This run uses the IHP SG13G2 PDK with a modified .lib file. The gates' delay, capacitance and power values were changed, so the results differ from those of the original IHP SG13G2. The other PDK files (.lef, .gds, wire RC) are unchanged.

$ cat config.mk
export PLATFORM = ihp-sg13g2
export DESIGN_NAME = uart_word_tx
export DESIGN_NICKNAME = d
export VERILOG_FILES = /design/src/rtl/uart_word_tx_pkg.sv /design/src/rtl/uart_tx_fifo.sv /design/src/rtl/uart_word_tx.sv
export SDC_FILE = /design/constraint.sdc
export NUM_CORES = 1
export LEC_CHECK = 0
export BUFFER_PORTS_ARGS = -buffer_cell sg13g2_buf_1
export CELL_PAD_IN_SITES_DETAIL_PLACEMENT = 0
export CELL_PAD_IN_SITES_GLOBAL_PLACEMENT = 1
export CORE_ASPECT_RATIO = 1.75
export CORE_MARGIN = 24
export CORE_UTILIZATION = 40
export CTS_BUF_LIST = sg13g2_buf_8
export DETAILED_ROUTE_END_ITERATION = 8
export GPL_TIMING_DRIVEN = 1
export LIB_FILES = /design/modified/sg13g2_stdcell_typ_1p20V_25C.lib
export PLACE_DENSITY = 0.71
export SYNTH_ARGS = -nofsm -noshare
export SYNTH_HDL_FRONTEND = slang
export SYNTH_SLANG_ARGS = --single-unit
export TNS_END_PERCENT = 50
$ cat constraint.sdc
create_clock -name clk -period 4.34 [get_ports clk]
set_input_delay 0.651 -clock clk [delete_from_list [all_inputs] [get_ports clk]]
set_output_delay 0.651 -clock clk [all_outputs]
set_load 0.1 [all_outputs]
$ cat src/rtl/uart_word_tx_pkg.sv
// Shared types and constants for the word-oriented UART transmitter.
package uart_word_tx_pkg;

  localparam int DATA_WID          = 32;
  localparam int UART_CLKS_PER_BIT = 868;
  localparam int BYTES_PER_WORD    = DATA_WID / 8;

  typedef enum logic [1:0] {
    IDLE  = 2'd0,
    START = 2'd1,
    DATA  = 2'd2,
    STOP  = 2'd3
  } uart_tx_state_t;

endpackage

$ cat src/rtl/uart_tx_fifo.sv
// Small synchronous FIFO with first-word-fall-through read data.
module uart_tx_fifo #(
  parameter int WIDTH = 32,
  parameter int DEPTH = 4
) (
  input  logic                     clk,
  input  logic                     rst_n,
  input  logic                     push,
  input  logic                     pop,
  input  logic [WIDTH-1:0]         wdata,
  output logic [WIDTH-1:0]         rdata,
  output logic                     full,
  output logic                     empty,
  output logic [$clog2(DEPTH):0]   level
);

  localparam int AW = $clog2(DEPTH);

  logic [AW:0]      wptr_q, wptr_d;
  logic [AW:0]      rptr_q, rptr_d;
  logic [WIDTH-1:0] mem_q [DEPTH];
  logic             push_ok;
  logic             pop_ok;

  // Extra pointer MSB distinguishes full from empty when the index bits match.
  assign full    = (wptr_q[AW] != rptr_q[AW]) && (wptr_q[AW-1:0] == rptr_q[AW-1:0]);
  assign empty   = (wptr_q == rptr_q);
  assign level   = wptr_q - rptr_q;
  assign rdata   = mem_q[rptr_q[AW-1:0]];
  assign push_ok = push && !full;
  assign pop_ok  = pop && !empty;

  always_comb begin
    wptr_d = wptr_q;
    rptr_d = rptr_q;
    if (push_ok) wptr_d = wptr_q + (AW+1)'(1);
    if (pop_ok)  rptr_d = rptr_q + (AW+1)'(1);
  end

  always_ff @(posedge clk or negedge rst_n) begin
    if (!rst_n) begin
      wptr_q <= '0;
      rptr_q <= '0;
    end else begin
      wptr_q <= wptr_d;
      rptr_q <= rptr_d;
    end
  end

  always_ff @(posedge clk) begin
    if (push_ok) mem_q[wptr_q[AW-1:0]] <= wdata;
  end

endmodule

$ cat src/rtl/uart_word_tx.sv
// UART transmitter: buffers 32-bit words and sends each as four 8N1 bytes, LSB byte first.
//
// state | meaning
// IDLE  | line high, waiting for a buffered word
// START | start bit (low) of the current byte
// DATA  | data bits of the current byte, LSB first
// STOP  | stop bit (high); chains to next byte or next word
module uart_word_tx
  import uart_word_tx_pkg::*;
#(
  parameter int CLKS_PER_BIT = UART_CLKS_PER_BIT,
  parameter int FIFO_DEPTH   = 4
) (
  input  logic                          clk,
  input  logic                          rst_n,
  input  logic [31:0]                   data_in,
  input  logic                          valid_in,
  output logic                          ready_out,
  output logic                          tx,
  output logic                          busy,
  output logic                          word_done,
  output logic [$clog2(FIFO_DEPTH):0]   fifo_level
);

  localparam int                CNT_W     = $clog2(CLKS_PER_BIT);
  localparam logic [CNT_W-1:0]  CNT_MAX   = CNT_W'(CLKS_PER_BIT - 1);
  localparam logic [1:0]        LAST_BYTE = 2'(BYTES_PER_WORD - 1);

  uart_tx_state_t      state_q, state_d;
  logic [CNT_W-1:0]    baud_q, baud_d;
  logic [2:0]          bit_q, bit_d;
  logic [1:0]          byte_q, byte_d;
  logic [DATA_WID-1:0] shift_q, shift_d;
  logic                tx_q, tx_d;
  logic                stop_end_q, stop_end_d;
  logic                word_done_q, word_done_d;

  logic                fifo_pop;
  logic                fifo_full;
  logic                fifo_empty;
  logic [DATA_WID-1:0] fifo_rdata;
  logic                tick;

  uart_tx_fifo #(
    .WIDTH (DATA_WID),
    .DEPTH (FIFO_DEPTH)
  ) u_fifo (
    .clk   (clk),
    .rst_n (rst_n),
    .push  (valid_in),
    .pop   (fifo_pop),
    .wdata (data_in),
    .rdata (fifo_rdata),
    .full  (fifo_full),
    .empty (fifo_empty),
    .level (fifo_level)
  );

  assign tick      = (baud_q == CNT_MAX);
  assign ready_out = !fifo_full;
  assign tx        = tx_q;
  assign word_done = word_done_q;
  assign busy      = (state_q != IDLE) || (fifo_level != '0);

  always_comb begin
    state_d     = state_q;
    baud_d      = tick ? '0 : baud_q + CNT_W'(1);
    bit_d       = bit_q;
    byte_d      = byte_q;
    shift_d     = shift_q;
    fifo_pop    = 1'b0;
    stop_end_d  = 1'b0;
    word_done_d = stop_end_q;
    tx_d        = 1'b1;

    // tx and word_done trail the state by one cycle so the line is a clean flop output.
    case (state_q)
      IDLE: begin
        baud_d = '0;
        if (!fifo_empty) begin
          fifo_pop = 1'b1;
          shift_d  = fifo_rdata;
          byte_d   = '0;
          bit_d    = '0;
          state_d  = START;
        end
      end
      START: begin
        tx_d = 1'b0;
        if (tick) begin
          bit_d   = '0;
          state_d = DATA;
        end
      end
      DATA: begin
        tx_d = shift_q[bit_q];
        if (tick) begin
          if (bit_q == 3'd7) state_d = STOP;
          else               bit_d   = bit_q + 3'd1;
        end
      end
      STOP: begin
        tx_d = 1'b1;
        if (tick) begin
          if (byte_q != LAST_BYTE) begin
            byte_d  = byte_q + 2'd1;
            shift_d = {8'h00, shift_q[DATA_WID-1:8]};
            state_d = START;
          end else begin
            stop_end_d = 1'b1;
            if (!fifo_empty) begin
              fifo_pop = 1'b1;
              shift_d  = fifo_rdata;
              byte_d   = '0;
              bit_d    = '0;
              state_d  = START;
            end else begin
              state_d = IDLE;
            end
          end
        end
      end
      default: begin
        state_d = IDLE;
      end
    endcase
  end

  always_ff @(posedge clk or negedge rst_n) begin
    if (!rst_n) begin
      state_q     <= IDLE;
      baud_q      <= '0;
      bit_q       <= '0;
      byte_q      <= '0;
      shift_q     <= '0;
      tx_q        <= 1'b1;
      stop_end_q  <= 1'b0;
      word_done_q <= 1'b0;
    end else begin
      state_q     <= state_d;
      baud_q      <= baud_d;
      bit_q       <= bit_d;
      byte_q      <= byte_d;
      shift_q     <= shift_d;
      tx_q        <= tx_d;
      stop_end_q  <= stop_end_d;
      word_done_q <= word_done_d;
    end
  end

endmodule
$ cat ihp-sg13g2_excerpts/config.mk
# Some lines of ihp-sg13g2/config.mk
# A value set with ?= is a default, which the design's own settings replace.
export DONT_USE_CELLS += \
sg13g2_lgcp_1 \
sg13g2_sighold \
sg13g2_slgcp_1 \
sg13g2_dfrbp_2
export MIN_ROUTING_LAYER    ?= Metal2
export MAX_ROUTING_LAYER    ?= Metal5
$ cat ihp-sg13g2_excerpts/tech.lef
# Some lines of ihp-sg13g2/lef/sg13g2_tech.lef
LAYER Metal2
  TYPE ROUTING ;
  DIRECTION VERTICAL ;
  PITCH 0.48 ;
  WIDTH 0.20 ;
END Metal2
LAYER Metal3
  TYPE ROUTING ;
  DIRECTION HORIZONTAL ;
  PITCH 0.42 ;
  WIDTH 0.20 ;
END Metal3
LAYER Metal4
  TYPE ROUTING ;
  DIRECTION VERTICAL ;
  PITCH 0.48 ;
  WIDTH 0.20 ;
END Metal4
LAYER Metal5
  TYPE ROUTING ;
  DIRECTION HORIZONTAL ;
  PITCH 0.42 ;
  WIDTH 0.20 ;
END Metal5
# Some lines of ihp-sg13g2/lef/sg13g2_stdcell.lef
SITE CoreSite
  CLASS CORE ;
  SIZE 0.48 BY 3.78 ;
END CoreSite
$ cat ihp-sg13g2_excerpts/setRC.tcl
# Some lines of ihp-sg13g2/setRC.tcl
# kohm/um and pF/um, for estimates until the routed wires are extracted.
set_layer_rc -layer Metal2 -resistance 2.53519E-03 -capacitance 1.69121E-04
set_layer_rc -layer Metal3 -resistance 1.54329E-03 -capacitance 1.82832E-04
set_layer_rc -layer Metal4 -resistance 6.31424E-04 -capacitance 1.66454E-04
set_layer_rc -layer Metal5 -resistance 6.84051E-04 -capacitance 8.57431E-05
set_wire_rc -signal -resistance 2.07259E-03 -capacitance 1.73072E-04
set_wire_rc -clock -resistance 2.48603E-03 -capacitance 1.44812E-04
$ cat ihp-sg13g2_excerpts/modified/cells.lib
/* modified .lib: these are not the original PDK's values */
/* An excerpt, not the whole library; the values are the modified ones that the flow read. Cells:
   for some kinds of gate, the type with the most total area after synthesis of run 1. It also
   covers part of the worst setup path after synthesis of run 1. Some of that path's arcs have their
   delay table, with only the index points near the path's slews and loads. Of an arc's conditions,
   only those that set its delay on the path are kept. Further tables are examples, with their first
   few index points only. Everything else is left out. */
/* /design/modified/sg13g2_stdcell_typ_1p20V_25C.lib (modified) */
library (sg13g2_stdcell_typ_1p20V_25C) {
  delay_model : table_lookup;
  capacitive_load_unit (1,pf);
  leakage_power_unit : "1pW";
  time_unit : "1ns";
  voltage_unit : "1V";
  nom_voltage : 1.2;
  power_lut_template (POWER_7x7ds1) {
    variable_1 : input_transition_time;
    variable_2 : total_output_net_capacitance;
  }
  lu_table_template (TIMING_DELAY_7x7ds1) {
    variable_1 : input_net_transition;
    variable_2 : total_output_net_capacitance;
  }
  power_lut_template (passive_POWER_7x1ds1) {
    variable_1 : input_transition_time;
  }
  cell (sg13g2_a21o_1) {
    area : 12.7008;
    cell_leakage_power : 126.637;
    pin (X) {
      direction : "output";
      function : "((A1*A2)+B1)";
      timing () {
        related_pin : "A1";
        timing_sense : positive_unate;
        timing_type : combinational;
        cell_rise (TIMING_DELAY_7x7ds1) {
          index_1 ("0.0186, 0.0966");
          index_2 ("0.001, 0.0234, 0.039");
          values ( \
            "0.0726918, 0.136314, 0.175926", \
            "0.104979, 0.168713, 0.208306" \
          );
        }
      }
      internal_power () {
        related_pin : "B1";
        rise_power (POWER_7x7ds1) {
          index_1 ("0.0186, 0.0966");
          index_2 ("0.001, 0.0234, 0.039");
          values ( \
            "0.00448308, 0.00478157, 0.0047826", \
            "0.00422769, 0.00448102, 0.00457721" \
          );
        }
      }
    }
    pin (A1) {
      direction : "input";
      capacitance : 0.0032611;
    }
    pin (A2) {
      direction : "input";
      capacitance : 0.00336881;
    }
    pin (B1) {
      direction : "input";
      capacitance : 0.00315796;
    }
  }
  cell (sg13g2_and2_1) {
    area : 9.072;
    cell_leakage_power : 97.7031;
    pin (X) {
      direction : "output";
      function : "(A*B)";
      timing () {
        related_pin : "A";
        timing_sense : positive_unate;
        timing_type : combinational;
        cell_rise (TIMING_DELAY_7x7ds1) {
          index_1 ("0.0186, 0.0966");
          index_2 ("0.001, 0.0234");
          values ( \
            "0.0941424, 0.191816", \
            "0.139852, 0.238908" \
          );
        }
      }
    }
    pin (A) {
      direction : "input";
      capacitance : 0.00284767;
    }
    pin (B) {
      direction : "input";
      capacitance : 0.00284045;
    }
  }
  cell (sg13g2_buf_1) {
    area : 7.2576;
    cell_leakage_power : 131.277;
    pin (X) {
      direction : "output";
      function : "A";
    }
    pin (A) {
      direction : "input";
      capacitance : 0.00242183;
    }
  }
  cell (sg13g2_buf_16) {
    area : 45.36;
    pin (X) {
      direction : "output";
      function : "A";
      timing () {
        related_pin : "A";
        timing_sense : positive_unate;
        timing_type : combinational;
        cell_rise (TIMING_DELAY_7x7ds1) {
          index_1 ("0.0186, 0.0966, 0.174");
          index_2 ("0.001, 0.3744");
          values ( \
            "0.0498129, 0.115648", \
            "0.0833129, 0.150211", \
            "0.105043, 0.173735" \
          );
        }
      }
    }
    pin (A) {
      direction : "input";
      capacitance : 0.0182434;
    }
  }
  cell (sg13g2_dfrbpq_1) {
    area : 48.9888;
    cell_leakage_power : 413.518;
    pin (Q) {
      direction : "output";
      function : "IQ";
      timing () {
        related_pin : "CLK";
        timing_sense : non_unate;
        timing_type : rising_edge;
        cell_rise (TIMING_DELAY_7x7ds1) {
          index_1 ("0.0186, 0.0966");
          index_2 ("0.001, 0.0234, 0.039");
          values ( \
            "0.2204, 0.312394, 0.37347", \
            "0.273375, 0.36618, 0.427419" \
          );
        }
      }
    }
    pin (CLK) {
      direction : "input";
      capacitance : 0.00326822;
      internal_power () {
        rise_power (passive_POWER_7x1ds1) {
          index_1 ("0.0186, 0.0966");
          values ( \
            "0.0100526, 0.00970106" \
          );
        }
      }
    }
    pin (D) {
      direction : "input";
      capacitance : 0.00167515;
    }
    pin (RESET_B) {
      direction : "input";
      capacitance : 0.00600226;
    }
    ff (IQ,IQN) {
      clear : "RESET_B'";
      clocked_on : "CLK";
      next_state : "D";
    }
  }
  cell (sg13g2_inv_1) {
    area : 5.4432;
    cell_leakage_power : 45.9923;
    pin (Y) {
      direction : "output";
      function : "!(A)";
      timing () {
        related_pin : "A";
        timing_sense : negative_unate;
        timing_type : combinational;
        cell_rise (TIMING_DELAY_7x7ds1) {
          index_1 ("0.0186, 0.0966");
          index_2 ("0.001, 0.0234");
          values ( \
            "0.0193308, 0.0798031", \
            "0.0374434, 0.119736" \
          );
        }
      }
    }
    pin (A) {
      direction : "input";
      capacitance : 0.00306817;
    }
  }
  cell (sg13g2_mux2_1) {
    area : 18.144;
    cell_leakage_power : 266.046;
    pin (X) {
      direction : "output";
      function : "(!S*A0)+(S*A1)";
      timing () {
        related_pin : "S";
        timing_sense : negative_unate;
        timing_type : combinational;
        when : "(A0 * !A1)";
        cell_fall (TIMING_DELAY_7x7ds1) {
          index_1 ("0.0186, 0.0966, 0.174");
          index_2 ("0.001, 0.0234");
          values ( \
            "0.148309, 0.219012", \
            "0.184031, 0.254657", \
            "0.206795, 0.277294" \
          );
        }
      }
      internal_power () {
        related_pin : "S";
        rise_power (POWER_7x7ds1) {
          index_1 ("0.0186, 0.0966, 0.174");
          index_2 ("0.001, 0.0234");
          values ( \
            "0.00580913, 0.00605272", \
            "0.00575068, 0.00598191", \
            "0.00573071, 0.00591663" \
          );
        }
      }
    }
    pin (A0) {
      direction : "input";
      capacitance : 0.00289177;
    }
    pin (A1) {
      direction : "input";
      capacitance : 0.00299999;
    }
    pin (S) {
      direction : "input";
      capacitance : 0.00525232;
    }
  }
  cell (sg13g2_nand3_1) {
    area : 9.072;
    cell_leakage_power : 103.75;
    pin (Y) {
      direction : "output";
      function : "!(A*B*C)";
      timing () {
        related_pin : "C";
        timing_sense : negative_unate;
        timing_type : combinational;
        cell_rise (TIMING_DELAY_7x7ds1) {
          index_1 ("1.263, 2.5074");
          index_2 ("0.001, 0.0234");
          values ( \
            "0.242726, 0.611846", \
            "0.293731, 0.804751" \
          );
        }
      }
    }
    pin (A) {
      direction : "input";
      capacitance : 0.00316775;
    }
    pin (B) {
      direction : "input";
      capacitance : 0.00331044;
    }
    pin (C) {
      direction : "input";
      capacitance : 0.00327709;
    }
  }
  cell (sg13g2_nor2_1) {
    area : 7.2576;
    cell_leakage_power : 50.5833;
    pin (Y) {
      direction : "output";
      function : "!(A+B)";
      timing () {
        related_pin : "A";
        timing_sense : negative_unate;
        timing_type : combinational;
        cell_rise (TIMING_DELAY_7x7ds1) {
          index_1 ("0.0186, 0.0966");
          index_2 ("0.001, 0.0234");
          values ( \
            "0.0335583, 0.138334", \
            "0.0524885, 0.163232" \
          );
        }
      }
    }
    pin (A) {
      direction : "input";
      capacitance : 0.00413532;
    }
    pin (B) {
      direction : "input";
      capacitance : 0.00396992;
    }
  }
  cell (sg13g2_o21ai_1) {
    area : 9.072;
    cell_leakage_power : 150.702;
    pin (Y) {
      direction : "output";
      function : "!((A1+A2)*B1)";
      timing () {
        related_pin : "A1";
        timing_sense : negative_unate;
        timing_type : combinational;
        cell_rise (TIMING_DELAY_7x7ds1) {
          index_1 ("0.0186, 0.0966, 0.174");
          index_2 ("0.001, 0.0234, 0.039");
          values ( \
            "0.0895676, 0.29966, 0.443519", \
            "0.127767, 0.343083, 0.48732", \
            "0.152605, 0.380245, 0.525011" \
          );
        }
      }
    }
    pin (A1) {
      direction : "input";
      capacitance : 0.0030344;
    }
    pin (A2) {
      direction : "input";
      capacitance : 0.00300654;
    }
    pin (B1) {
      direction : "input";
      capacitance : 0.00288867;
    }
  }
  cell (sg13g2_or2_1) {
    area : 9.072;
    cell_leakage_power : 66.6391;
    pin (X) {
      direction : "output";
      function : "(A+B)";
      timing () {
        related_pin : "A";
        timing_sense : positive_unate;
        timing_type : combinational;
        cell_rise (TIMING_DELAY_7x7ds1) {
          index_1 ("0.0186, 0.0966");
          index_2 ("0.001, 0.0234, 0.039");
          values ( \
            "0.045657, 0.0990962, 0.134277", \
            "0.0757596, 0.129623, 0.164846" \
          );
        }
      }
    }
    pin (A) {
      direction : "input";
      capacitance : 0.00281437;
    }
    pin (B) {
      direction : "input";
      capacitance : 0.00261872;
    }
  }
  cell (sg13g2_tiehi) {
    area : 7.2576;
    cell_leakage_power : 42.3883;
    pin (L_HI) {
      direction : "output";
      function : "1";
    }
  }
  cell (sg13g2_xnor2_1) {
    area : 14.5152;
    cell_leakage_power : 165.552;
    pin (Y) {
      direction : "output";
      function : "!(A^B)";
      timing () {
        related_pin : "A";
        timing_sense : non_unate;
        timing_type : combinational;
        cell_rise (TIMING_DELAY_7x7ds1) {
          index_1 ("0.0186, 0.0966");
          index_2 ("0.001, 0.0234, 0.039");
          values ( \
            "0.0641874, 0.21997, 0.326089", \
            "0.0966866, 0.257928, 0.364477" \
          );
        }
      }
    }
    pin (A) {
      direction : "input";
      capacitance : 0.00674615;
    }
    pin (B) {
      direction : "input";
      capacitance : 0.00610597;
    }
  }
}
(results with the modified .lib)
# The excerpt's cells in the synthesized netlist of run 1
synth_cell_usage:
  columns: ["lib_cell", "count", "area_um2"]
  rows:
  - ["dfrbpq_1", 186, 9111.9]
  - ["mux2_1", 136, 2467.6]
  - ["a21o_1", 23, 292.1]
  - ["nand3_1", 32, 290.3]
  - ["buf_1", 26, 188.7]
  - ["xnor2_1", 13, 188.7]
  - ["buf_16", 4, 181.4]
  - ["o21ai_1", 14, 127.0]
  - ["nor2_1", 16, 116.1]
  - ["or2_1", 5, 45.4]
  - ["inv_1", 8, 43.5]
  - ["and2_1", 4, 36.3]
  - ["tiehi", 1, 7.3]
  - ["types not in the excerpt (18)", 156, 2549.2]
  - ["total", 624, 15645.5]

# Cell delays on the worst setup path before layout of run 1
# No wires, ideal clock.
synth_launch:
  path_type: "register to register"
  launch_clock_arrival_ns: 0.0000
synth_arcs:
  columns: ["lib_cell", "pins", "edge_in_out", "input_transition_ns", "fanout", "output_load_pF", "cell_delay_ns", "out_arrival_ns"]
  rows:
  - ["dfrbpq_1", "CLK to Q", "rise to rise", 0.0000, 1, 0.0186, 0.2797, 0.2797]
  - ["buf_16", "A to X", "rise to rise", 0.1192, 10, 0.0458, 0.0977, 0.3774]
  - ["xnor2_1", "A to Y", "rise to rise", 0.0266, 4, 0.0164, 0.1747, 0.5522]
  - ["nand3b_1", "B to Y", "rise to fall", 0.2102, 4, 0.1094, 1.1457, 1.6979]
  - ["nand3_1", "C to Y", "fall to rise", 1.3003, 3, 0.0113, 0.4161, 2.1140]
  - ["nand2b_1", "A_N to Y", "rise to rise", 0.3816, 1, 0.0093, 0.2448, 2.3587]
  - ["buf_8", "A to X", "rise to rise", 0.0874, 5, 0.0662, 0.1024, 2.4612]
  - ["buf_16", "A to X", "rise to rise", 0.0430, 10, 0.0530, 0.0695, 2.5307]
  - ["mux2_1", "S to X", "rise to fall", 0.0250, 1, 0.0017, 0.1534, 2.6841]
synth_capture:
  arrival_ns: 2.6841
  t_required_ns: 4.1668
  slack_ns: 1.4826

(results with the modified .lib)
==> impl_table.tex, run 1 <==
\begin{tabular}{lr}
\hline
Metric & Value \\
\hline
\multicolumn{2}{l}{\textbf{Die}} \\
Starting density of the core & 40.8\% \\
Count of pins on the block boundary & 42 \\
Die outline area & 0.0612 sq mm \\
Row Count & 68 \\
Die Width & 198 um \\
Placeable core area & 0.0384 sq mm \\
Tap Count & 0 \\
Chip height & 310 um \\
\multicolumn{2}{l}{\textbf{Worst setup path}} \\
Critical path's top delay family & simple AND/OR/NAND/NOR gates \\
Launch point of the worst reg-to-reg path & u\_fifo.rptr\_q[0] \\
End of the worst register-to-register path & u\_fifo.mem\_q[1][24] \\
Maximum fanout count along the critical path & 8 \\
Flop2flop setup slack & 1660 ps \\
Critical-path top delay cell & dfrbpq\_1 \\
Number of cells on the worst reg-to-reg path & 7 \\
Buffers plus inverters on the worst setup path & 2 \\
Chain of cells forming the critical path & xnor2\_1, nand3b\_1, nand3\_1, nand2b\_1, buf\_1, buf\_1, mux2\_1 \\
Startpoint type of the worst setup path & register \\
Worst Setup Path Type & register to register \\
Biggest cell delay along the critical path & 450 ps \\
Cell with the most instances on the worst path & buf\_1 \\
Worst endpoint data arrival time & 2780 ps \\
Critical Path Sink Type & register \\
Crit path required time & 4440 ps \\
\multicolumn{2}{l}{\textbf{Cells and area}} \\
Synthesis-to-layout area growth & 13.7\% \\
Number of antenna diodes & 0 \\
Ratio of cells with drive above 1 in the final layout & 5.87\% \\
Final Util & 46.4\% \\
Fill cell total of the finished layout & 2137 \\
Post-layout nets & 883 \\
\multicolumn{2}{l}{\textbf{Synthesis}} \\
Ranking of synthesized cells by area & dfrbpq\_1 58\%, mux2\_1 16\%, mux4\_1 8.3\% \\
Most used flip-flop cell after synthesis & dfrbpq\_1 \\
Count of cell types in the netlist & 31 \\
Number of synthesized register bits & 186 \\
Post-Syn Area per Cell & 25.1 sq um \\
Top cell type by total area after synthesis & dfrbpq\_1 \\
Summed instance area of the synthesized netlist & 0.0156 sq mm \\
Synthesized instance count & 624 \\
Count of yosys warnings during synthesis & 1 \\
Share of synthesized area occupied by flip-flops and latches & 58.2\% \\
Area share of the leading cell type in the synthesized netlist & 58.2\% \\
\multicolumn{2}{l}{\textbf{Routing}} \\
Wire length per cell after detailed routing & 31.9 um \\
Metal3 wire length & 10.5 mm \\
Top Layer Used & Metal5 \\
Vias after detailed routing & 5350 \\
Via density & 6.28 \\
DRC violation count after routing & 0 \\
Antenna Nets Post-Route & 0 \\
Wire length the detailed router placed on Metal2 & 16.1 mm \\
First drt pass iteration count & 4 \\
Detailed-routed wire length on Metal4 & 502 um \\
DR iter-0 viols & 221 \\
Final Routed Wirelength & 27.2 mm \\
\multicolumn{2}{l}{\textbf{Timing}} \\
Tmin final & 2680 ps \\
Final Hold Viols & 0 \\
Fin Clk Skew & 7.44 ps \\
F\_max & 373 MHz \\
Setup repair after global routing missed its margin & false \\
Final sum of negative setup slack & 0 ps \\
Slew of the pin with the lowest slew margin & 897 ps \\
Tightest hold margin & 268 ps \\
Final setup violation count & 0 \\
Final number of max-transition violations & 0 \\
Max-fanout violation count & 1 \\
Part of the cycle the worst path needs & 61.8\% \\
Max transition margin & 64.2\% \\
\multicolumn{2}{l}{\textbf{Power and ir drop}} \\
Power dissipated by switching net loads & 1.48 mW \\
Logic pwr share & 22.0\% \\
Fraction of power spent switching nets & 27.1\% \\
Leak & 1070 nW \\
Internal Dissipation & 3.98 mW \\
Clock power share & 18.0\% \\
Cell area power density & 307 mW/mm\^{}2 \\
IR drop worst, VDD & 4.59 mV \\
Power share of the sequential group & 59.9\% \\
\multicolumn{2}{l}{\textbf{CTS}} \\
H-tree depth & 5 \\
Insertion delay to the later sink of the worst-skew pair & 280 ps \\
TritonCTS buffer count & 49 \\
Clock tree from TritonCTS & done \\
Maximum clock insertion buffer count & 3 \\
Clk slew on worst S/H paths & 30 ps \\
Count of instances resized after the clock tree is built & 0 \\
Number of setup buffers added after CTS & 0 \\
Number of hold-repair buffers added at the cts stage & 0 \\
Clock tree root buffer cell & buf\_8 \\
CTS Sinks & 186 \\
\multicolumn{2}{l}{\textbf{Hold path}} \\
Worst Min Path Start & stop\_end\_q \\
Count of cells along the worst hold path & 0 \\
Endpoint with the worst hold slack & word\_done \\
Type of the worst min-delay path & register to register \\
\multicolumn{2}{l}{\textbf{Global route}} \\
Via count of the first global-routing pass & 5879 \\
Total congestion overflow & 0 \\
Pin count of the biggest net entering global routing & 17 \\
Aggregate global-route resource usage & 6.07\% \\
Antenna violations before repair & 0 \\
First-pass GRT wire length & 42.3 mm \\
\multicolumn{2}{l}{\textbf{Status}} \\
Result of the run & finished with violations \\
Violated checks & max-fanout violations \\
\multicolumn{2}{l}{\textbf{Placement}} \\
Final weighted congestion in routability-driven placement & 0.472 \\
Half-perimeter wire length after placement & 20.7 mm \\
Number of buffers inserted by port buffering & 41 \\
\multicolumn{2}{l}{\textbf{Run}} \\
Maximum capacitance violations & 0 \\
\hline
\end{tabular}
layout make-up:
cell class              count  area [sq um]  share of cell area, %
clock buffers              49          1160                   6.50
clock inverters             6          32.7                  0.184
inverters                   9          50.8                  0.286
multi-input cells         382          5840                   32.8
flip-flops and latches    186          9110                   51.2
tie cells                 128           929                   5.22
repair buffers             92           668                   3.75
worst reg2reg max path, stage delays in order, from the launching register on:
cell      delay, ps
dfrbpq_1        450
xnor2_1         320
nand3b_1        370
nand3_1         250
nand2b_1        370
buf_1           240
buf_1           270
mux2_1          240
synth_stat cells, types with 4 or more instances:
cell / instances
a21oi_1: 25
nor2b_1: 10
nand2_1: 38
nand3_1: 32
a21o_1: 23
and2_1: 4
nor2_1: 16
buf_2: 8
mux2_1: 136
nand2b_1: 5
nand4_1: 4
mux4_1: 34
xnor2_1: 13
dfrbpq_1: 186
buf_1: 26
buf_16: 4
xor2_1: 8
inv_1: 8
buf_8: 8
o21ai_1: 14
or2_1: 5
stage by stage:
stage | std cells | setup slack (ps) | power, mW | instance area, sq um
6_report | 852 | 1660 | 5.46 | 17800
5_1_grt | 852 | 1480 | 5.72 | 17800
4_1_cts | 852 | 1650 | 5.50 | 17800
3_5_place_dp | 797 | 1690 | 4.50 | 16600
3_3_place_gp | 797 | 1870 | 4.44 | 16600
2_1_floorplan | 751 | 1480 | 4.18 | 16600
power groups by stage:
stage / sequential (mW) / clock [mW] / combinational, mW
2_1_floorplan: 3.17 / 0 / 1.01
3_3_place_gp: 3.26 / 0 / 1.18
3_5_place_dp: 3.30 / 0 / 1.20
4_1_cts: 3.28 / 1.00 / 1.22
5_1_grt: 3.33 / 1.07 / 1.32
6_report: 3.27 / 0.985 / 1.20
cells by family after synthesis:
group | Yosys count | synth area share (%)
AOI/OAI and AO/OA | 66 | 4.45
xor gates and xnor gates | 21 | 1.95
buffers and inverters | 55 | 4.36
DFF | 186 | 58.2
muxes | 170 | 24.1
other | 1 | 0.0464
and+or+nand+nor | 125 | 6.90
how the worst max path moves through the flow:
stage                                     end              from  cells after the start
after global placement    u_fifo.mem_q[1][27]  u_fifo.rptr_q[0]                      7
after floorplan           u_fifo.mem_q[1][10]  u_fifo.rptr_q[1]                      8
after CTS                 u_fifo.mem_q[1][22]  u_fifo.rptr_q[0]                      7
after detailed placement  u_fifo.mem_q[1][22]  u_fifo.rptr_q[0]                      7
final                     u_fifo.mem_q[1][24]  u_fifo.rptr_q[0]                      7
after global routing      u_fifo.mem_q[1][22]  u_fifo.rptr_q[0]                      7
routing by layer:
layer | vias to the layer above | track usage [%]
Metal5 | - | 0
Metal4 | 2 | 0.00710
Metal3 | 106 | 8.63
Metal2 | 2490 | 16.5
Metal1 | 2752 | -
registers in the layout, indices dropped and copies added (netlist names):
name,cells
baud_q,10
bit_q,3
byte_q,2
shift_q,32
state_q,2
stop_end_q,1
tx,1
u_fifo.mem_q,128
u_fifo.rptr_q,3
u_fifo.wptr_q,3
word_done,1
placed cells by master, fill, tap and decap left out:
master	count
o21ai_1	14
tiehi	128
nor4_1	2
or2_1	5
xnor2_1	13
dfrbpq_1	186
mux2_1	136
buf_8	49
buf_1	92
nand2_1	38
a21o_1	23
mux4_1	34
nand2b_1	5
nor2b_1	10
a221oi_1	2
nand3_1	32
inv_1	14
a22oi_1	2
nor2_1	16
or4_1	2
and4_1	2
nand3b_1	2
and2_1	4
a21oi_1	25
nor3_1	2
nand4_1	4
or3_1	1
xor2_1	8
inv_2	1
(Power assumes the default switching activity.)
==> run 2: changes to the inputs <==
--- a/config.mk
+++ b/config.mk
@@ -15,7 +15,7 @@
 export DETAILED_ROUTE_END_ITERATION = 8
 export GPL_TIMING_DRIVEN = 1
 export LIB_FILES = /design/modified/sg13g2_stdcell_typ_1p20V_25C.lib
-export PLACE_DENSITY = 0.71
+export PLACE_DENSITY = 0.74
 export SYNTH_ARGS = -nofsm -noshare
 export SYNTH_HDL_FRONTEND = slang
 export SYNTH_SLANG_ARGS = --single-unit
==> constraint.sdc (replaced) <==
create_clock -name clk -period 2.4 [get_ports clk]
set_input_delay 0.36 -clock clk [delete_from_list [all_inputs] [get_ports clk]]
set_output_delay 0.36 -clock clk [all_outputs]
set_load 0.1 [all_outputs]
(results with the modified .lib)
==> run 2 against run 1 <==
  * The flow still finishes with violations (max-fanout violations)
  * Utilization rose by 0.40 points
  * Cell area grew 0.87%
  * Worst hold slack gained 5.7 ps
  * Clock power increased by 79%
  * Die area unchanged
==> impl_table.tex, run 2 (synthesis gave the netlist of run 1 again) <==
\begin{tabular}{lr}
\hline
Metric & Value \\
\hline
\multicolumn{2}{l}{\textbf{Die}} \\
Die Width & 198 um (unchanged) \\
Die outline area & 0.0612 sq mm (unchanged) \\
Row Count & 68 (unchanged) \\
Count of pins on the block boundary & 42 (unchanged) \\
Starting density of the core & 40.8\% (unchanged) \\
Chip height & 310 um (unchanged) \\
Tap Count & 0 (unchanged) \\
Placeable core area & 0.0384 sq mm (unchanged) \\
\multicolumn{2}{l}{\textbf{Worst setup path}} \\
Worst endpoint data arrival time & 2130 ps (-650 ps) \\
Number of cells on the worst reg-to-reg path & 7 (unchanged) \\
Crit path required time & 2500 ps (-1940 ps) \\
Worst Setup Path Type & register to register \\
Maximum fanout count along the critical path & 7 (-1) \\
Critical Path Sink Type & register \\
Startpoint type of the worst setup path & register \\
\multicolumn{2}{l}{\textbf{Placement}} \\
Minimum setup slack after placement & 340 ps (-1350 ps) \\
Final weighted congestion in routability-driven placement & 0.488 (+3.3\%) \\
Instance count after placement with tap cells included & 816 (+2.4\%) \\
Number of buffers inserted by port buffering & 41 (unchanged) \\
Half-perimeter wire length after placement & 18.9 mm (-8.8\%) \\
Cell area reported after detailed placement & 0.0168 sq mm (+0.90\%) \\
\multicolumn{2}{l}{\textbf{CTS}} \\
Clk slew on worst S/H paths & 30 ps (about the same) \\
Count of instances resized after the clock tree is built & 0 (unchanged) \\
Maximum clock insertion buffer count & 3 (unchanged) \\
Insertion delay to the later sink of the worst-skew pair & 270 ps (about the same) \\
Clock tree root buffer cell & buf\_8 \\
H-tree depth & 5 (unchanged) \\
Number of hold-repair buffers added at the cts stage & 0 (unchanged) \\
CTS Sinks & 186 (unchanged) \\
TritonCTS buffer count & 49 (unchanged) \\
Number of setup buffers added after CTS & 0 (unchanged) \\
Clock tree from TritonCTS & done \\
\multicolumn{2}{l}{\textbf{Routing}} \\
First drt pass iteration count & 4 (unchanged) \\
Final Routed Wirelength & 24.9 mm (-8.2\%) \\
Detailed-routed wire length on Metal4 & 213 um (-58\%) \\
Via density & 5.83 (-7.2\%) \\
DRC violation count after routing & 0 (unchanged) \\
Vias after detailed routing & 5080 (-5.0\%) \\
Antenna Nets Post-Route & 0 (unchanged) \\
Wire length per cell after detailed routing & 28.6 um (-10\%) \\
Wire length the detailed router placed on Metal2 & 14.8 mm (-8.3\%) \\
DR iter-0 viols & 171 (-23\%) \\
Metal3 wire length & 9.92 mm (-5.7\%) \\
\multicolumn{2}{l}{\textbf{Timing}} \\
Slew of the pin with the lowest slew margin & 414 ps (-484 ps) \\
Final setup violation count & 0 (unchanged) \\
Part of the cycle the worst path needs & 84.6\% (+23 points) \\
Final sum of negative setup slack & 0 ps (unchanged) \\
Fin Clk Skew & 6.08 ps (-1.36 ps) \\
Tightest hold margin & 274 ps (+5.69 ps) \\
Final number of max-transition violations & 0 (unchanged) \\
Setup repair after global routing missed its margin & false \\
F\_max & 493 MHz (+32\%) \\
Max transition margin & 83.5\% (+19 points) \\
Final setup slack of the worst path & 371 ps (-1290 ps) \\
Final Hold Viols & 0 (unchanged) \\
Tmin final & 2030 ps (-654 ps) \\
Max-fanout violation count & 1 (unchanged) \\
\multicolumn{2}{l}{\textbf{Power and ir drop}} \\
Overall Power & 9.85 mW (+80\%) \\
Leak & 1060 nW (-1.4\%) \\
IR drop worst, VDD & 4.92 mV (+7.2\%) \\
Cell area power density & 549 mW/mm\^{}2 (+79\%) \\
\multicolumn{2}{l}{\textbf{Run}} \\
Maximum capacitance violations & 0 (unchanged) \\
\multicolumn{2}{l}{\textbf{Global route}} \\
Aggregate global-route resource usage & 5.58\% (-0.50 points) \\
Via count of the first global-routing pass & 5617 (-4.5\%) \\
Total congestion overflow & 0 (unchanged) \\
First-pass GRT wire length & 38.7 mm (-8.6\%) \\
Pin count of the biggest net entering global routing & 17 (unchanged) \\
Antenna violations before repair & 0 (unchanged) \\
\multicolumn{2}{l}{\textbf{Cells and area}} \\
Final Util & 46.8\% (+0.40 points) \\
Commonest non-fill, non-tap cell in the layout & dfrbpq\_1 \\
Ratio of cells with drive above 1 in the final layout & 6.42\% (+0.55 points) \\
Design Area, Final & 0.0179 sq mm (+0.87\%) \\
Non-filler cells, final & 872 (+2.3\%) \\
Number of flip-flops under the largest register name & 128 (unchanged) \\
Commonest non-fill, non-tap cells in the layout & 184 x dfrbpq\_1, 136 x mux2\_1, 128 x tiehi \\
Fill cell total of the finished layout & 2195 (+2.7\%) \\
Number of antenna diodes & 0 (unchanged) \\
Synthesis-to-layout area growth & 14.7\% \\
Footprint of the multi-input gates & 0.00584 sq mm (unchanged) \\
FF+latch area & 0.00912 sq mm (about the same) \\
Post-layout nets & 902 (+2.2\%) \\
\multicolumn{2}{l}{\textbf{Status}} \\
Result of the run & finished with violations \\
Violated checks & max-fanout violations \\
\multicolumn{2}{l}{\textbf{Hold path}} \\
Type of the worst min-delay path & register to register \\
Count of cells along the worst hold path & 0 (unchanged) \\
\hline
\end{tabular}
## run 2: where the power goes
group	switching (mW)	internal, mW	total (mW)
registers	0.473	5.40	5.87
clock network	0.940	0.815	1.76
logic	1.22	0.994	2.22
## run 2: area by class of cell
cell class,count,share of cell area (%)
Sequential cell,186,50.8
Clock buffer,49,6.44
Tie cell,128,5.18
Timing Repair Buffer,111,4.53
Inverter,9,0.283
Clock inverter,7,0.212
Multi-Input combinational cell,382,32.6
## run 2: final timing paths
kind | slack (ps) | startpoint | end
max in group asynchronous | 1340 | rst_n | shift_q[28]
max reg2reg | 370 | u_fifo.wptr_q[0] | u_fifo.mem_q[1][3]
max | 370 | u_fifo.wptr_q[0] | u_fifo.mem_q[1][3]
min in group asynchronous | 400 | rst_n | baud_q[6]
min | 270 | stop_end_q | word_done
min reg2reg | 270 | stop_end_q | word_done
## run 2: worst max-delay path, cell delays in order (launching register included)
cell,delay (ps)
dfrbpq_1,340
xnor2_1,240
nand3b_1,320
nand3_1,220
nand2b_1,170
buf_2,140
buf_1,210
mux2_1,220
## run 2: per-layer routing
metal | track usage, % | part of all wire, % | up-vias
Metal5 | 0 | 0 | -
Metal4 | 0 | 0.85 | 0
Metal3 | 7.98 | 40 | 14
Metal2 | 15.0 | 59 | 2262
Metal1 | - | - | 2804
==> run 3: changes to the inputs <==
--- a/config.mk
+++ b/config.mk
@@ -5,6 +5,7 @@
 export SDC_FILE = /design/constraint.sdc
 export NUM_CORES = 1
 export LEC_CHECK = 0
+export ABC_AREA = 1
 export BUFFER_PORTS_ARGS = -buffer_cell sg13g2_buf_1
 export CELL_PAD_IN_SITES_DETAIL_PLACEMENT = 0
 export CELL_PAD_IN_SITES_GLOBAL_PLACEMENT = 1
@@ -15,7 +16,7 @@
 export DETAILED_ROUTE_END_ITERATION = 8
 export GPL_TIMING_DRIVEN = 1
 export LIB_FILES = /design/modified/sg13g2_stdcell_typ_1p20V_25C.lib
-export PLACE_DENSITY = 0.74
+export PLACE_DENSITY = 0.78
 export SYNTH_ARGS = -nofsm -noshare
 export SYNTH_HDL_FRONTEND = slang
 export SYNTH_SLANG_ARGS = --single-unit
==> constraint.sdc (replaced) <==
create_clock -name clk -period 1.7 [get_ports clk]
set_input_delay 0.255 -clock clk [delete_from_list [all_inputs] [get_ports clk]]
set_output_delay 0.255 -clock clk [all_outputs]
set_load 0.1 [all_outputs]
(results with the modified .lib)
==> run 3 against run 2 <==
  * The flow still finishes with violations (max-fanout violations)
  * Clock-buffer cell count unchanged
  * Final cell count rose by 55%
  * Die area rose by 4.0%
  * Non-clock buffer count grew 49
  * Cell area up 7.9%
  * Utilization up 1.0 points
  * Routed wire length grew 25%
==> impl_table.tex, run 3 <==
\begin{tabular}{lr}
\hline
Metric & Value \\
\hline
\multicolumn{2}{l}{\textbf{Timing}} \\
Max transition margin & 85.0\% (+1.5 points) \\
Tmin final & 1580 ps \\
Final sum of negative setup slack & 0 ps (unchanged) \\
Fin Clk Skew & 4.71 ps (-1.37 ps) \\
Max-fanout violation count & 1 (unchanged) \\
Part of the cycle the worst path needs & 93.2\% \\
F\_max & 631 MHz \\
Final Hold Viols & 0 (unchanged) \\
Final setup violation count & 0 (unchanged) \\
Slew of the pin with the lowest slew margin & 376 ps (-38.2 ps) \\
Final number of max-transition violations & 0 (unchanged) \\
\multicolumn{2}{l}{\textbf{Cells and area}} \\
Design Area, Final & 0.0194 sq mm (+7.9\%) \\
Number of flip-flops under the largest register name & 128 (unchanged) \\
Ratio of cells with drive above 1 in the final layout & 7.46\% (+1.0 points) \\
Number of antenna diodes & 0 (unchanged) \\
Non-filler cells, final & 1354 (+55\%) \\
Fill cell total of the finished layout & 2463 (+12\%) \\
Synthesis-to-layout area growth & 17.9\% \\
Post-layout nets & 1385 (+54\%) \\
Commonest non-fill, non-tap cells in the layout & 296 x nor2\_1, 198 x a21oi\_1, 182 x dfrbpq\_1 \\
Commonest non-fill, non-tap cell in the layout & nor2\_1 \\
\multicolumn{2}{l}{\textbf{Synthesis}} \\
Share of synthesized area occupied by flip-flops and latches & 55.5\% (-2.8 points) \\
Most common cell in the netlist & nor2\_1 \\
Area share of the leading cell type in the synthesized netlist & 55.5\% (-2.8 points) \\
Number of synthesized register bits & 186 (unchanged) \\
Synthesized instance count & 1073 (+72\%) \\
Most frequent cells after synthesis & 297 x nor2\_1, 198 x a21oi\_1, 186 x dfrbpq\_1 \\
Post-Syn Area per Cell & 15.3 sq um (-39\%) \\
Count of yosys warnings during synthesis & 1 (unchanged) \\
Ranking of synthesized cells by area & dfrbpq\_1 55\%, nor2\_1 13\%, a21oi\_1 11\% \\
Count of cell types in the netlist & 27 (-13\%) \\
Top cell type by total area after synthesis & dfrbpq\_1 \\
Summed instance area of the synthesized netlist & 0.0164 sq mm (+5.0\%) \\
Most used flip-flop cell after synthesis & dfrbpq\_1 \\
\multicolumn{2}{l}{\textbf{Die}} \\
Die Width & 201 um (+1.9\%) \\
Tap Count & 0 (unchanged) \\
Count of pins on the block boundary & 42 (unchanged) \\
Die outline area & 0.0636 sq mm (+4.0\%) \\
Row Count & 70 (+2.9\%) \\
Placeable core area & 0.0405 sq mm (+5.6\%) \\
Chip height & 316 um (+2.1\%) \\
Starting density of the core & 40.5\% (-0.23 points) \\
\multicolumn{2}{l}{\textbf{Routing}} \\
Antenna Nets Post-Route & 0 (unchanged) \\
Detailed-routed wire length on Metal4 & 601 um (+180\%) \\
DR iter-0 viols & 297 (+74\%) \\
DRC violation count after routing & 0 (unchanged) \\
Final Routed Wirelength & 31.1 mm (+25\%) \\
Metal3 wire length & 11.8 mm (+19\%) \\
Vias after detailed routing & 7493 (+48\%) \\
First drt pass iteration count & 4 (unchanged) \\
Via density & 5.53 (-5.0\%) \\
Wire length per cell after detailed routing & 22.9 um (-20\%) \\
Wire length the detailed router placed on Metal2 & 18.6 mm (+26\%) \\
\multicolumn{2}{l}{\textbf{Hold path}} \\
Type of the worst min-delay path & input pin to register \\
\multicolumn{2}{l}{\textbf{Worst setup path}} \\
Critical-path top delay cell & dfrbpq\_2 \\
Critical Path Sink Type & output pin \\
Flop2flop setup slack & 130 ps (-240 ps) \\
Worst endpoint data arrival time & 1330 ps (-800 ps) \\
Biggest cell delay along the critical path & 300 ps (-40 ps) \\
Startpoint type of the worst setup path & register \\
Worst Setup Path Type & register to output pin \\
Maximum fanout count along the critical path & 5 (-2) \\
Cell with the most instances on the worst path & inv\_1 \\
Chain of cells forming the critical path & inv\_2, nor2\_1, nor2\_2, inv\_1, nor3\_2, buf\_2, inv\_1, nor2b\_2, inv\_1, buf\_8 \\
Crit path required time & 1440 ps (-1060 ps) \\
\multicolumn{2}{l}{\textbf{CTS}} \\
CTS Sinks & 186 (unchanged) \\
Insertion delay to the later sink of the worst-skew pair & 280 ps (about the same) \\
H-tree depth & 5 (unchanged) \\
Clock tree root buffer cell & buf\_8 \\
TritonCTS buffer count & 49 (unchanged) \\
Clk slew on worst S/H paths & 30 ps (about the same) \\
Maximum clock insertion buffer count & 3 (unchanged) \\
Clock tree from TritonCTS & done \\
Number of hold-repair buffers added at the cts stage & 0 (unchanged) \\
\multicolumn{2}{l}{\textbf{Power and ir drop}} \\
IR drop worst, VDD & 4.96 mV (+0.79\%) \\
Leak & 1060 nW (about the same) \\
Cell area power density & 708 mW/mm\^{}2 (+29\%) \\
\multicolumn{2}{l}{\textbf{Global route}} \\
First-pass GRT wire length & 49.8 mm (+29\%) \\
Aggregate global-route resource usage & 6.83\% (+1.3 points) \\
Total congestion overflow & 0 (unchanged) \\
Antenna violations before repair & 0 (unchanged) \\
Via count of the first global-routing pass & 7619 (+36\%) \\
Pin count of the biggest net entering global routing & 17 (unchanged) \\
\multicolumn{2}{l}{\textbf{Placement}} \\
Number of buffers inserted by port buffering & 41 (unchanged) \\
Half-perimeter wire length after placement & 24.2 mm (+28\%) \\
Final weighted congestion in routability-driven placement & 0.452 (-7.4\%) \\
Cell area reported after detailed placement & 0.0181 sq mm (+8.2\%) \\
Instance count after placement with tap cells included & 1296 (+59\%) \\
\multicolumn{2}{l}{\textbf{Status}} \\
Result of the run & finished with violations \\
Violated checks & max-fanout violations \\
\multicolumn{2}{l}{\textbf{Run}} \\
Maximum capacitance violations & 0 (unchanged) \\
\hline
\end{tabular}
-- run 3: worst paths after layout --
check                                       from             endpoint  depth (start not counted)
worst min register to register        stop_end_q            word_done                          0
worst max register to register  u_fifo.wptr_q[0]           shift_q[0]                         11
max in group asynchronous                  rst_n          shift_q[25]                          3
worst max-delay path            u_fifo.wptr_q[0]                 busy                         10
worst min-delay path                 data_in[25]  u_fifo.mem_q[2][25]                          3
min in group asynchronous                  rst_n          shift_q[10]                          1
-- run 3: routing by layer --
| layer | global-route usage [%] | share of wire (%) | vias up |
|---|---|---|---|
| Metal1 | - | - | 4023 |
| Metal2 | 18.8 | 60 | 3373 |
| Metal3 | 9.43 | 38 | 97 |
| Metal4 | 0.0695 | 1.9 | 0 |
| Metal5 | 0 | 0 | - |
-- run 3: kinds of logic (layout without fill, tap and decap cells) --
| group | Yosys count | count (layout) | synth area share [%] |
|---|---|---|---|
| AND/OR/NAND/NOR | 506 | 506 | 25.2 |
| AO/OA/AOI/OAI | 211 | 211 | 11.8 |
| multiplexers | 2 | 2 | 0.221 |
| buffers and inverters | 161 | 315 | 6.72 |
| XOR/XNOR | 6 | 6 | 0.530 |
| flip-flops | 186 | 186 | 55.5 |
| other | 1 | 128 | 0.0442 |
-- run 3: repair_timing --
item / CTS / global route
pin swaps: 1 / 2
setup buffers: 1 / 2
setup endpoints to repair: 1 / 25
resized for setup: 5 / 6
-- run 3: through the flow --
stage | util, % | power [mW] | hold WS (ps) | setup WS, ps
after floorplan | - | 10.2 | 263 | 78.1
after global placement | 44.7 | 11.2 | 269 | 99.4
after detailed placement | 44.7 | 11.2 | 275 | 88.8
after CTS | 47.7 | 13.8 | 169 | 11.5
after global routing | 47.8 | 14.5 | 184 | -6.90
final | 47.8 | 13.7 | 196 | 116
-- run 3: final cells by class --
type / instances / area [sq um] / area share (%)
timing repair buffer: 160 / 1350 / 6.95
clock inverter: 6 / 32.7 / 0.169
sequential: 186 / 9120 / 47.1
inverter: 100 / 564 / 2.91
multi-input combinational: 725 / 6210 / 32.1
clock buffer: 49 / 1160 / 5.97
tie: 128 / 929 / 4.80
-- run 3: where the power goes --
| part | switching [mW] | total, mW | internal, mW |
|---|---|---|---|
| sequential | 0.692 | 8.06 | 7.37 |
| combinational | 2.11 | 3.14 | 1.03 |
| clock | 1.36 | 2.52 | 1.15 |
| total | 4.17 | 13.7 | 9.55 |
-- run 3: worst max-delay path: cells and delay by family, from the launching register on --
kind                   cells  cell delay, ps
buffers and inverters      6             480
AND/OR/NAND/NOR            4             290
flip-flops                 1             300
